**src/rtl/sm_addsub_if.sv**
```systemverilog
// Handshake bus for the sign-magnitude add/sub pipeline: input operation channel,
// output result channel and the accumulator readout.
interface sm_addsub_if #(
  parameter int unsigned W = 24
);
  logic         in_valid;
  logic         in_ready;
  logic [W-1:0] x_sm;
  logic [W-1:0] y_sm;
  logic [1:0]   op;
  logic         clr;
  logic         out_valid;
  logic         out_ready;
  logic [W-1:0] sr_sm;
  logic         sat;
  logic [W-1:0] acc_sm;

  modport master (
    output in_valid, x_sm, y_sm, op, clr, out_ready,
    input  in_ready, out_valid, sr_sm, sat, acc_sm
  );

  modport slave (
    input  in_valid, x_sm, y_sm, op, clr, out_ready,
    output in_ready, out_valid, sr_sm, sat, acc_sm
  );
endinterface

```
**src/rtl/sm_addsub_pipe.sv**
```systemverilog
// Two-stage saturating sign-magnitude adder/subtractor with accumulator mode.
// Stage A converts operands to two's complement; stage B adds, clips and converts back.
module sm_addsub_pipe #(
  parameter int unsigned W = 24
) (
  input logic        clk,
  input logic        rst,
  sm_addsub_if.slave bus
);

  // Sign-magnitude to (W+1)-bit two's complement; negative zero maps to +0.
  function automatic logic signed [W:0] to_tc(input logic [W-1:0] v);
    logic signed [W:0] m;
    m = $signed({2'b00, v[W-2:0]});
    return v[W-1] ? -m : m;
  endfunction

  logic                a_valid_q;
  logic [1:0]          a_op_q;
  logic                a_clr_q;
  logic signed [W:0]   a_x_q;
  logic signed [W:0]   a_y_q;

  logic                out_valid_q;
  logic [W-1:0]        sr_q;
  logic                sat_q;
  logic [W-1:0]        acc_q;

  logic                b_en;
  logic                a_en;
  logic signed [W:0]   base;
  logic signed [W:0]   res;
  logic [W:0]          mag_full;
  logic                sat_d;
  logic [W-1:0]        sr_d;

  assign b_en = !out_valid_q || bus.out_ready;
  assign a_en = !a_valid_q || b_en;

  always_comb begin
    base     = a_clr_q ? '0 : to_tc(acc_q);
    res      = '0;
    unique case (a_op_q)
      2'b00: res = a_x_q + a_y_q;
      2'b01: res = a_x_q - a_y_q;
      2'b10: res = base + a_x_q;
      2'b11: res = base - a_x_q;
      default: res = '0;
    endcase
    // |res| < 2^W always, so any set bit above W-2 means it exceeds full scale.
    mag_full = res[W] ? $unsigned(-res) : $unsigned(res);
    sat_d    = |mag_full[W:W-1];
    sr_d     = {res[W], sat_d ? {(W-1){1'b1}} : mag_full[W-2:0]};
  end

  always_ff @(posedge clk or posedge rst) begin
    if (rst) begin
      a_valid_q <= 1'b0;
      a_op_q    <= 2'b00;
      a_clr_q   <= 1'b0;
      a_x_q     <= '0;
      a_y_q     <= '0;
    end else if (a_en) begin
      a_valid_q <= bus.in_valid;
      if (bus.in_valid) begin
        a_op_q  <= bus.op;
        a_clr_q <= bus.clr;
        a_x_q   <= to_tc(bus.x_sm);
        a_y_q   <= to_tc(bus.y_sm);
      end
    end
  end

  always_ff @(posedge clk or posedge rst) begin
    if (rst) begin
      out_valid_q <= 1'b0;
      sr_q        <= '0;
      sat_q       <= 1'b0;
      acc_q       <= '0;
    end else if (b_en) begin
      out_valid_q <= a_valid_q;
      if (a_valid_q) begin
        sr_q  <= sr_d;
        sat_q <= sat_d;
        if (a_op_q[1]) begin
          acc_q <= sr_d;
        end else if (a_clr_q) begin
          acc_q <= '0;
        end
      end
    end
  end

  assign bus.in_ready  = a_en;
  assign bus.out_valid = out_valid_q;
  assign bus.sr_sm     = sr_q;
  assign bus.sat       = sat_q;
  assign bus.acc_sm    = acc_q;

endmodule

```
**src/flat_wrapper.sv**
```systemverilog
// flat-port wrapper written by rule: the top's interface ports become plain ports
module sm_addsub_pipe_flat 
#(
  parameter int unsigned W = 24
)
  (clk, rst, bus_in_valid, bus_x_sm, bus_y_sm, bus_op, bus_clr, bus_out_ready, bus_in_ready, bus_out_valid, bus_sr_sm, bus_sat, bus_acc_sm);
  sm_addsub_if #(.W(W)) bus_i ();
  input logic clk;
  input logic rst;
  input wire logic [$bits(bus_i.in_valid)-1:0] bus_in_valid;
  input wire logic [$bits(bus_i.x_sm)-1:0] bus_x_sm;
  input wire logic [$bits(bus_i.y_sm)-1:0] bus_y_sm;
  input wire logic [$bits(bus_i.op)-1:0] bus_op;
  input wire logic [$bits(bus_i.clr)-1:0] bus_clr;
  input wire logic [$bits(bus_i.out_ready)-1:0] bus_out_ready;
  output wire logic [$bits(bus_i.in_ready)-1:0] bus_in_ready;
  output wire logic [$bits(bus_i.out_valid)-1:0] bus_out_valid;
  output wire logic [$bits(bus_i.sr_sm)-1:0] bus_sr_sm;
  output wire logic [$bits(bus_i.sat)-1:0] bus_sat;
  output wire logic [$bits(bus_i.acc_sm)-1:0] bus_acc_sm;
  assign bus_i.in_valid = bus_in_valid;
  assign bus_i.x_sm = bus_x_sm;
  assign bus_i.y_sm = bus_y_sm;
  assign bus_i.op = bus_op;
  assign bus_i.clr = bus_clr;
  assign bus_i.out_ready = bus_out_ready;
  assign bus_in_ready = bus_i.in_ready;
  assign bus_out_valid = bus_i.out_valid;
  assign bus_sr_sm = bus_i.sr_sm;
  assign bus_sat = bus_i.sat;
  assign bus_acc_sm = bus_i.acc_sm;
  sm_addsub_pipe #(.W(W)) u_core (.clk(clk), .rst(rst), .bus(bus_i));
endmodule
```
**config.mk**
```make
export PLATFORM = ihp-sg13g2
export DESIGN_NAME = sm_addsub_pipe_flat
export DESIGN_NICKNAME = d
export VERILOG_FILES = /design/src/rtl/sm_addsub_if.sv /design/src/rtl/sm_addsub_pipe.sv /design/src/flat_wrapper.sv
export SDC_FILE = /design/constraint.sdc
export NUM_CORES = 1
export LEC_CHECK = 0
export BUFFER_PORTS_ARGS = -buffer_cell sg13g2_buf_1
export CAP_MARGIN = 15
export CORE_AREA = 24 24 267 270
export DETAILED_ROUTE_END_ITERATION = 7
export DIE_AREA = 0 0 291 294
export SYNTH_ARGS = -nofsm -noshare
export SYNTH_HDL_FRONTEND = slang
export SYNTH_SLANG_ARGS = --single-unit
```
**constraint.sdc**
```tcl
create_clock -name clk -period 4.12 [get_ports clk]
set_input_delay 0.824 -clock clk [delete_from_list [all_inputs] [get_ports clk]]
set_output_delay 0.824 -clock clk [all_outputs]
set_load 0.005 [all_outputs]
```
==> out/results.ini, run 1 <==
[grt]
grt_pass1_vias=13000
grt_pass1_wl_mm=82.1
gr-total-overflow=0
grt_max_degree=17
grt_usage=0.0798
antenna_found_initial=0

[synthesis]
synth_area_leaders=dfrbpq_1 (21%), buf_1 (6.5%), xnor2_1 (6.3%)
ys_seq_elements=102
synth_top_cell_area_share=0.214
synth_cells=1962
synth_most_common_cell=buf_1
yosys.area.top_type=dfrbpq_1
synth.avg_cell_area_sq_um=11.9
synth_area_sq_mm=0.0234
synth-seq-area-share=0.214
syn_nets=2017
ys_warn_count=1
synth_flop_cell=dfrbpq_1
ys_types=34
synth_common_cells=buf_1 (208), nand2_1 (194), nor2_1 (158), o21ai_1 (158)

[final_layout]
drive_above_1_share=0.0278
num-nets-final=2064
finalNonFillerCells=2017
syn_to_final_growth_pct=2.73
regArea_sq_mm=0.00500
diodes=0
multiInputGateArea_sq_mm=0.0156
fillers=3759

[worst_setup_path]
reg2regPathDepth=19
end_kind=flop
critPathRequiredTime_ns=4.29
criticalPathCategory=flop to flop
startpoint_type=flop
r2r-start=u_core.a_op_q[1]$_DFFE_PP0P_
cp.arrival_ns=3.95
critPathMaxFanout=8
reg2reg_slack_ns=0.33
r2r-end=u_core.bus.sr_sm[5]$_DFFE_PP0P_

[clock_network]
cts_tree=done
clk_pin_slew_ns=0.03
cts_root_buf=buf_8
h-tree-depth=4
clk-insertion-delay-late_ns=0.31
cts.path.max_buffers=2
clkSinkCount=102
cts_buffers=17

[floorplan]
die-area_sq_mm=0.0856
start_util=0.398
die_y_um=294
core_sq_mm=0.0588
n_tap_cell=0
ios=106
die_w_um=291
rows=64

[worst_hold_path]
hp-class=flop to flop
whs_path_depth=2
min_from=u_core.bus.sr_sm[23]$_DFFE_PP0P_
hold-path-endpoint=u_core.bus.sr_sm[23]$_DFFE_PP0P_

[timing]
setup_viol=0
rsz0062_at_grt=no
setup_tns_ns=0
clock_skew_ns=0.00562
finalCriticalPeriod_ns=3.79
max_slew_margin=0.811
finalHoldViolations=0
drv_fanout=1
tightest_slew_ns=0.475
fmax_mhz=264
final_max_slew_viol_count=0
post-route-period-util=0.919

[route]
post_drt_wl_per_cell_um=26.5
drt-total-wl_mm=53.4
num_vias=13500
first_iter_violations=562
drc=0
vias_per_cell=6.68
ant_nets=0
drt-pass1-iter-count=4

[place]
port-buffer-count=105
dp_cells=1968
gp_congestion=0.526
place_hpwl_mm=44.4

[run]
maxCapViolations=0

[power_and_ir_drop]
ir_drop_v=0.00669
power_density_mw_per_mm2=276
total_leakage_power_nw=2270

[status]
status=complete, but fails checks
violations=fanout limit

-- repair_timing --
action	4_1_cts	5_1_grt
hold buffers	0	0
hold endpoints to repair	0	0
setup buffers	0	22
endpoints found under the setup margin	0	48
resized for setup	0	12
-- kinds of logic (layout without fill, tap and decap cells) --
logic type             after synthesis  in the layout  share of synthesized area
buffers and inverters              354            409                      0.123
AND/OR/NAND/NOR                    924            924                      0.368
AO/OA/AOI/OAI                      399            399                      0.177
flip-flops                         102            102                      0.214
XOR/XNOR                           150            150                     0.0930
multiplexers                        33             33                     0.0256
-- state kept, by name (all words and copies together) (netlist names) --
register	count
u_core.bus.out_valid	1
u_core.a_x_q	24
u_core.a_valid_q	1
u_core.a_clr_q	1
u_core.bus.sat	1
u_core.a_op_q	2
u_core.bus.acc_sm	24
u_core.bus.sr_sm	24
u_core.a_y_q	24
-- power by group --
part           internal [mW]  total, mW  switching (mW)
Sequential              1.72       1.96           0.240
Combinational           1.50       3.77            2.27
Clock                  0.589      0.913           0.322
Total                   3.81       6.64            2.83
-- per-stage QoR --
step	area [sq um]	total power, mW	util	hold slack (ns)	setup WS [ns]
CTS	23800	6.57	0.405	0.285	0.00883
global placement	23000	5.56	0.391	0.272	0.137
floorplan	23400	4.95	-	0.270	0.744
finish	24000	6.64	0.409	0.282	0.334
global route	24000	7.14	0.409	0.305	0.00540
detailed placement	23000	5.64	0.391	0.276	0.0140
-- per-layer routing --
metal	track usage	routed length [um]
Metal2	0.176	24300
Metal3	0.144	27000
Metal4	0.00238	2160
Metal5	0	4
-- layout make-up --
class | instances | share of cell area
inverters | 74 | 0.0168
repair buffers | 308 | 0.0937
clock buffers | 17 | 0.0312
clock inverters | 10 | 0.00226
flip-flops and latches | 102 | 0.208
multi-input cells | 1506 | 0.648
-- critical path, stage by stage (launching register included) --
cell and delay [ns]:
dfrbpq_1 0.25, nand2b_1 0.19, buf_1 0.17, a21oi_2 0.10, o21ai_1 0.12, o21ai_1 0.18, o21ai_1 0.26, xnor2_1 0.21
a221oi_1 0.21, or4_1 0.26, a221oi_1 0.16, nand3_1 0.19, nor4_2 0.20, nand4_1 0.21, nor4_2 0.22, and4_1 0.25
o21ai_1 0.13, buf_1 0.10, buf_1 0.14, a22oi_1 0.12
-- how the worst max path moves through the flow --
stage	start	endpoint	slack, ns	depth (start not counted)
finish	u_core.a_op_q[1]$_DFFE_PP0P_	u_core.bus.sr_sm[5]$_DFFE_PP0P_	0.33	19
global route	u_core.bus.acc_sm[1]$_DFFE_PP0P_	u_core.bus.sr_sm[5]$_DFFE_PP0P_	0.005	22
CTS	u_core.a_op_q[1]$_DFFE_PP0P_	u_core.bus.sr_sm[5]$_DFFE_PP0P_	0.009	23
detailed placement	u_core.a_op_q[1]$_DFFE_PP0P_	u_core.bus.sr_sm[5]$_DFFE_PP0P_	0.01	23
global placement	u_core.a_op_q[1]$_DFFE_PP0P_	u_core.bus.acc_sm[3]$_DFFE_PP0P_	0.14	18
floorplan	u_core.a_y_q[0]$_DFFE_PP0P_	u_core.bus.sr_sm[4]$_DFFE_PP0P_	0.74	24
-- layout by cell type (no fill, tap or decap) --
cell type    n
and4_1      20
nand2b_1    43
nand3b_1    22
or3_1       27
inv_1       84
a221oi_1    48
nand4_1     57
and2_1      59
nor2_2       3
mux2_1      33
buf_8        1
xnor2_1    102
nand2_1    193
nand3_1     85
buf_1      298
nand2_2      1
nor4_2      11
nor3_2       5
a21o_1      42
o21ai_1    158
nor2b_2      1
or2_1       27
buf_2       10
a22oi_1     51
xor2_1      48
a21oi_2      8
dfrbpq_1   102
nor2b_1     38
buf_16      16
nor2_1     158
and3_1      35
nor4_1      36
a21oi_1     92
or4_1       23
nor3_1      80
Power figures use the tool's default switching activity.
==> run 2: changes to the inputs <==
Settings changed: ABC_AREA from default to 1, CORE_AREA 24 24 267 270 to 24 24 229 232, DIE_AREA 0 0 291 294 to 0 0 253 256.
==> run 2 against run 1 <==
Compared with the run above: the run still ends with fanout limit unresolved; count of clock-buffer cells in the layout stayed put; first-iteration DRC count shrank 60%; critical path depth rose by 16; core utilization grew 2.8 points; setup slack improved by 0.11 ns; clock skew is 0.0013 ns higher; via count is 35% lower; register-to-register slack better by 0.11 ns; largest cell class unchanged; largest power group unchanged.
==> out/results.ini, run 2 <==
[final_layout]
fin_util=0.437  ; +0.0275
fillers=2718  ; -28%
final_common_cell=nand2_1
drive_above_1_share=0.0649  ; +0.0371
finalNonFillerCells=1588  ; -21%
num-nets-final=1635  ; -21%
diodes=0  ; unchanged
syn_to_final_growth_pct=10.4
final_cell_mix=nand2_1 (326), buf_1 (186), inv_1 (164), nor2_1 (127), nand3_1 (121)

[timing]
rsz0062_at_grt=yes
clock_skew_ns=0.00687  ; +0.00126 ns
setup_tns_ns=0  ; unchanged
tightest_slew_ns=0.436  ; -0.0389 ns
fmax_mhz=272  ; +2.9%
setup_viol=0  ; unchanged
finalHoldViolations=0  ; unchanged
post-route-period-util=0.893  ; -0.0259
finalCriticalPeriod_ns=3.68  ; -0.107 ns
timing.hold.ws_ns=0.290  ; +0.00849 ns
max_slew_margin=0.826  ; +0.0155
final_max_slew_viol_count=0  ; unchanged
setup_ws_ns=0.441  ; +0.107 ns
drv_fanout=1  ; unchanged

[place]
place_ws_ns=0.285  ; +0.271 ns
port-buffer-count=105  ; unchanged
place_hpwl_mm=27.6  ; -38%
dp_cells=1555  ; -21%
gp_congestion=0.519  ; -1.3%

[synthesis]
ys_types=32  ; -5.9%
synth_flop_cell=dfrbpq_1
syn_nets=1478  ; -27%
synth_most_common_cell=nand2_1
synth_common_cells=nand2_1 (326), inv_1 (155), nor2_1 (129)
synth.avg_cell_area_sq_um=11.6  ; -2.5%
synth_cells=1423  ; -27%
synth_top_cell_area_share=0.302  ; +0.0884
synth_area_sq_mm=0.0166  ; -29%
yosys.area.top_type=dfrbpq_1
ys_warn_count=1  ; unchanged
synth-seq-area-share=0.302  ; +0.0884
synth_area_leaders=dfrbpq_1 (30%), nand2_1 (14%), xnor2_1 (8.2%)
ys_seq_elements=102  ; unchanged

[clock_network]
h-tree-depth=4  ; unchanged
hold_buffers=0  ; unchanged
cts.path.max_buffers=2  ; unchanged
clk_pin_slew_ns=0.03  ; about the same
cts_tree=done
clkSinkCount=102  ; unchanged
clk-insertion-delay-late_ns=0.31  ; about the same
cts_root_buf=buf_8
cts_buffers=17  ; unchanged

[status]
violations=fanout limit
status=complete, but fails checks

[worst_setup_path]
criticalPathCategory=flop to flop
critPathRequiredTime_ns=4.31  ; +0.02 ns
critical-path-slowest-cell=dfrbpq_1
reg2reg_slack_ns=0.44  ; +0.11 ns
reg2regPathDepth=35  ; +16
critPathBufInv=4  ; +1
startpoint_type=flop
cp.arrival_ns=3.87  ; -0.08 ns
end_kind=flop
slowest_delay_ns=0.24  ; -0.02 ns
cp_top_family=simple AND/OR/NAND/NOR gates
worst_path_most_repeated_cell=nand3_1
r2r-end=u_core.bus.acc_sm[21]$_DFFE_PP0P_
critPathMaxFanout=7  ; -1
r2r-start=u_core.a_op_q[1]$_DFFE_PP0P_
cp-startpoint=u_core.a_op_q[1]$_DFFE_PP0P_

[floorplan]
rows=54  ; -16%
die_w_um=253  ; -13%
ios=106  ; unchanged
die_y_um=256  ; -13%
n_tap_cell=0  ; unchanged
core_sq_mm=0.0418  ; -29%
start_util=0.396  ; -0.00270
die-area_sq_mm=0.0648  ; -24%

[grt]
gr-total-overflow=0  ; unchanged
grt_pass1_vias=8917  ; -32%
grt_usage=0.0672  ; -0.0126
antenna_found_initial=0  ; unchanged
grt_max_degree=17  ; unchanged
grt_pass1_wl_mm=52.2  ; -36%

[run]
maxCapViolations=0  ; unchanged

[worst_hold_path]
hp-class=flop to flop
min_from=u_core.a_valid_q$_DFFE_PP0P_
whs_path_depth=2  ; unchanged
hold-path-endpoint=u_core.bus.out_valid$_DFFE_PP0P_

[power_and_ir_drop]
power_density_mw_per_mm2=286  ; +3.5%
ir_drop_v=0.00549  ; -18%
total_leakage_power_nw=1540  ; -32%

[route]
ant_nets=0  ; unchanged
num_vias=8785  ; -35%
drt-total-wl_mm=32.6  ; -39%
drc=0  ; unchanged
drt-pass1-iter-count=5  ; +1
post_drt_wl_per_cell_um=20.6  ; -22%
vias_per_cell=5.53  ; -17%
first_iter_violations=227  ; -60%

## run 2: cell count changes after synthesis, sizes merged, moves of 35 or more
cell / change
o21ai: -74
a22oi: -50
buf: -225
inv: +92
nand4: -55
and3: -35
nor4: -47
nor3: -70
a221oi: -48
nand3: +36
a21o: -39
nand2: +169
and2: -56
## run 2: layer usage
layer   vias up  GRT usage  wire length (um)
Metal5        -          0                43
Metal4        2   0.000606               498
Metal3       96      0.123             16400
Metal2     3796      0.147             15700
Metal1     4891          -                 -
## run 2: kinds of logic (layout without fill, tap and decap cells)
group,Yosys count,count (layout),synth area share
DFF,102,102,0.302
and+or+nand+nor,787,787,0.399
buffers and inverters,221,386,0.0877
AOI/OAI and AO/OA,196,196,0.109
muxes,2,2,0.00219
xor gates and xnor gates,115,115,0.101
## run 2: worst max path at each step
stage	cells past startpoint	slack (ns)	end
after floorplan	35	0.94	u_core.bus.acc_sm[1]$_DFFE_PP0P_
after global placement	36	0.36	u_core.bus.sr_sm[1]$_DFFE_PP0P_
after detailed placement	36	0.28	u_core.bus.acc_sm[1]$_DFFE_PP0P_
after CTS	36	0.27	u_core.bus.acc_sm[8]$_DFFE_PP0P_
after global routing	37	-0.0009	u_core.bus.sr_sm[1]$_DFFE_PP0P_
final	35	0.44	u_core.bus.acc_sm[21]$_DFFE_PP0P_
## run 2: worst reg2reg max path: cells and delay by family, from the launching register on
kind / cells / stage delay (ns)
buf+inv: 4 / 0.35
compound gates: 2 / 0.14
flops: 1 / 0.24
simple gates: 29 / 2.84
## run 2: what timing repair did
action                     in CTS  in global routing
resized for setup               0                 14
setup buffers                   0                  6
setup endpoints to repair       0                 40
## run 2: final cells by class
cell class / instances / area (sq um) / area share
Timing Repair Buffer: 193 / 1420 / 0.0777
Clock buffer: 17 / 749 / 0.0410
Clock inverter: 10 / 54.4 / 0.00298
Multi-Input combinational cell: 1100 / 10100 / 0.554
Inverter: 166 / 929 / 0.0508
Sequential cell: 102 / 5000 / 0.274
## run 2: stage by stage
stage	power (mW)	instance area [sq um]
after floorplan	3.78	16600
after global placement	4.27	17400
after detailed placement	4.31	17400
after CTS	5.23	18200
after global routing	5.66	18300
final	5.22	18300
## run 2: power by group
part,switching (mW),internal [mW]
clock network,0.302,0.589
registers,0.189,1.74
logic,1.43,0.973
total,1.92,3.30
==> run 3: changes to the inputs <==
Settings changed: GPL_ROUTABILITY_DRIVEN from default to 1, REMOVE_ABC_BUFFERS from default to 1.
==> run 3 against run 2 <==
Compared with the run above: the flow still finishes with violations (fanout limit); count of clock-buffer cells in the layout unchanged; global-route usage hardly changed; die area unchanged; setup slack got worse by 0.0053 ns; via count rose by 0.97%; wire length increased by 0.63%; core utilization rose by 0.15 points; power rose by 0.37%; combinational power is essentially flat; critical path type unchanged; largest power group unchanged; highest routed layer is now Metal4.
==> out/results.ini, run 3 (synthesis gave the netlist of run 2 again) <==
[status]
status=complete, but fails checks
violations=fanout limit

[power_and_ir_drop]
clkPwrFrac=0.170  ; about the same
seqPwrFrac=0.367  ; -0.002
combinationalPowerShare=0.463  ; +0.003
p_sw_mw=1.92  ; +0.21%
power_density_mw_per_mm2=286  ; about the same
ir_drop_v=0.00461  ; -16%
total_leakage_power_nw=1530  ; -0.25%
internal_power_mw=3.32  ; +0.46%
swShare=0.367  ; -0.000567

[worst_setup_path]
reg2reg_slack_ns=0.44  ; about the same
critical-path-slowest-cell=dfrbpq_1
critPathRequiredTime_ns=4.31  ; about the same
end_kind=flop
slowest_delay_ns=0.20  ; -0.04 ns
reg2regPathDepth=37  ; +5.7%
criticalPathCategory=flop to flop
cp.arrival_ns=3.87  ; about the same
worst_path_most_repeated_cell=nand2_1
startpoint_type=flop
critPathMaxFanout=8  ; +1

[timing]
final_max_slew_viol_count=0  ; unchanged
setup_tns_ns=0  ; unchanged
timing.hold.ws_ns=0.292  ; +0.00219 ns
post-route-period-util=0.894  ; +0.00129
setup_viol=0  ; unchanged
finalCriticalPeriod_ns=3.68  ; +0.00533 ns
max_slew_margin=0.864  ; +0.0377
setup_ws_ns=0.436  ; -0.00533 ns
clock_skew_ns=0.00339  ; -0.00348 ns
fmax_mhz=271  ; -0.14%
tightest_slew_ns=0.341  ; -0.0946 ns
finalHoldViolations=0  ; unchanged
drv_fanout=1  ; unchanged

[grt]
grt_max_degree=17  ; unchanged
antenna_found_initial=0  ; unchanged
grt_pass1_wl_mm=52.2  ; about the same
grt_usage=0.0675  ; +0.000310
gr-total-overflow=0  ; unchanged
grt_pass1_vias=8879  ; -0.43%

[clock_network]
cts.path.max_buffers=2  ; unchanged
cts_buffers=17  ; unchanged
cts_tree=done
clk_pin_slew_ns=0.03  ; about the same
clk-insertion-delay-late_ns=0.30  ; about the same
clkSinkCount=102  ; unchanged
h-tree-depth=4  ; unchanged
cts_root_buf=buf_8

[final_layout]
diodes=0  ; unchanged
stdcell_area_sq_mm=0.0183  ; +0.35%
fin_util=0.438  ; +0.00152
syn_to_final_growth_pct=10.8
drive_above_1_share=0.0645  ; -0.000325
final_common_cell=nand2_1
fillers=2718  ; unchanged
num-nets-final=1643  ; +0.49%
final_cell_mix=nand2_1 (326), buf_1 (195), inv_1 (165), nor2_1 (127), nand3_1 (121)

[floorplan]
die_w_um=253  ; unchanged
start_util=0.396  ; unchanged
n_tap_cell=0  ; unchanged
die-area_sq_mm=0.0648  ; unchanged
rows=54  ; unchanged
ios=106  ; unchanged
core_sq_mm=0.0418  ; unchanged
die_y_um=256  ; unchanged

[route]
first_iter_violations=348  ; +53%
drc=0  ; unchanged
drt-total-wl_mm=32.8  ; +0.63%
num_vias=8870  ; +0.97%
wl_metal3_mm=15.4  ; -6.2%
wl_metal2_mm=16.8  ; +7.0%
post_drt_wl_per_cell_um=20.6  ; +0.13%
vias_per_cell=5.56  ; +0.46%
metal4_length_um=673  ; +35%
ant_nets=0  ; unchanged
drt-pass1-iter-count=4  ; -1

[place]
gp_congestion=0.504  ; -2.9%
place_area_sq_mm=0.0174  ; about the same
place_ws_ns=0.319  ; +0.0337 ns
place_hpwl_mm=27.9  ; +1.0%
port-buffer-count=105  ; unchanged

[worst_hold_path]
hp-class=flop to flop
whs_path_depth=2  ; unchanged

[run]
maxCapViolations=0  ; unchanged

==> run 3: cell count changes in the layout (fill, tap and decap cells not counted) <==
cell / before / now
inv_2: 11 / 10
dfrbpq_2: 1 / 3
inv_1: 164 / 165
dfrbpq_1: 101 / 99
buf_4: 1 / 2
buf_2: 6 / 4
buf_1: 186 / 195
==> run 3: timing repair <==
action | in CTS | in global routing
setup buffers | 0 | 16
hold buffers | 0 | 0
setup endpoints to repair | 0 | 45
gates resized for setup | 0 | 13
hold endpoints to repair | 0 | 0
==> run 3: final cells by class <==
class	instances	area [sq um]	share of cell area
clock buffers	17	749	0.0409
clock inverters	10	54.4	0.00297
inverters	166	927	0.0506
multi-input cells	1100	10100	0.552
flip-flops and latches	102	5000	0.273
repair buffers	201	1480	0.0808
==> run 3: path summary, 6_finish.rpt <==
check / start / end
min reg2reg: u_core.bus.sr_sm[10]$_DFFE_PP0P_ / u_core.bus.sr_sm[10]$_DFFE_PP0P_
max: u_core.a_x_q[0]$_DFFE_PP0P_ / u_core.bus.acc_sm[10]$_DFFE_PP0P_
min in group asynchronous: rst / u_core.a_y_q[17]$_DFFE_PP0P_
max reg2reg: u_core.a_x_q[0]$_DFFE_PP0P_ / u_core.bus.acc_sm[10]$_DFFE_PP0P_
max in group asynchronous: rst / u_core.bus.sr_sm[6]$_DFFE_PP0P_
min: u_core.bus.sr_sm[10]$_DFFE_PP0P_ / u_core.bus.sr_sm[10]$_DFFE_PP0P_
==> run 3: power groups by stage <==
stage	clock [mW]	combinational, mW	sequential [mW]
2_1_floorplan	0	1.77	1.91
5_1_grt	0.947	2.77	1.96
3_3_place_gp	0	2.33	1.93
3_5_place_dp	0	2.39	1.94
4_1_cts	0.908	2.40	1.93
6_report	0.891	2.43	1.92
==> run 3: worst max-delay path: cells and delay by family, from the launching register on <==
family        cells  cell delay [ns]
xor+xnor          1             0.09
buf+inv           6             0.59
flops             1             0.20
simple gates     30             2.68
==> run 3: metal layers <==
layer | share of wire | GRT usage
Metal5 | 0 | 0
Metal2 | 0.51 | 0.159
Metal3 | 0.47 | 0.115
Metal4 | 0.020 | 0.000673
==> run 3: through the flow <==
stage | power (mW) | std cells
after global placement | 4.26 | 1553
final | 5.24 | 1596
after global routing | 5.68 | 1596
after floorplan | 3.68 | 1368
after CTS | 5.24 | 1580
after detailed placement | 4.33 | 1553
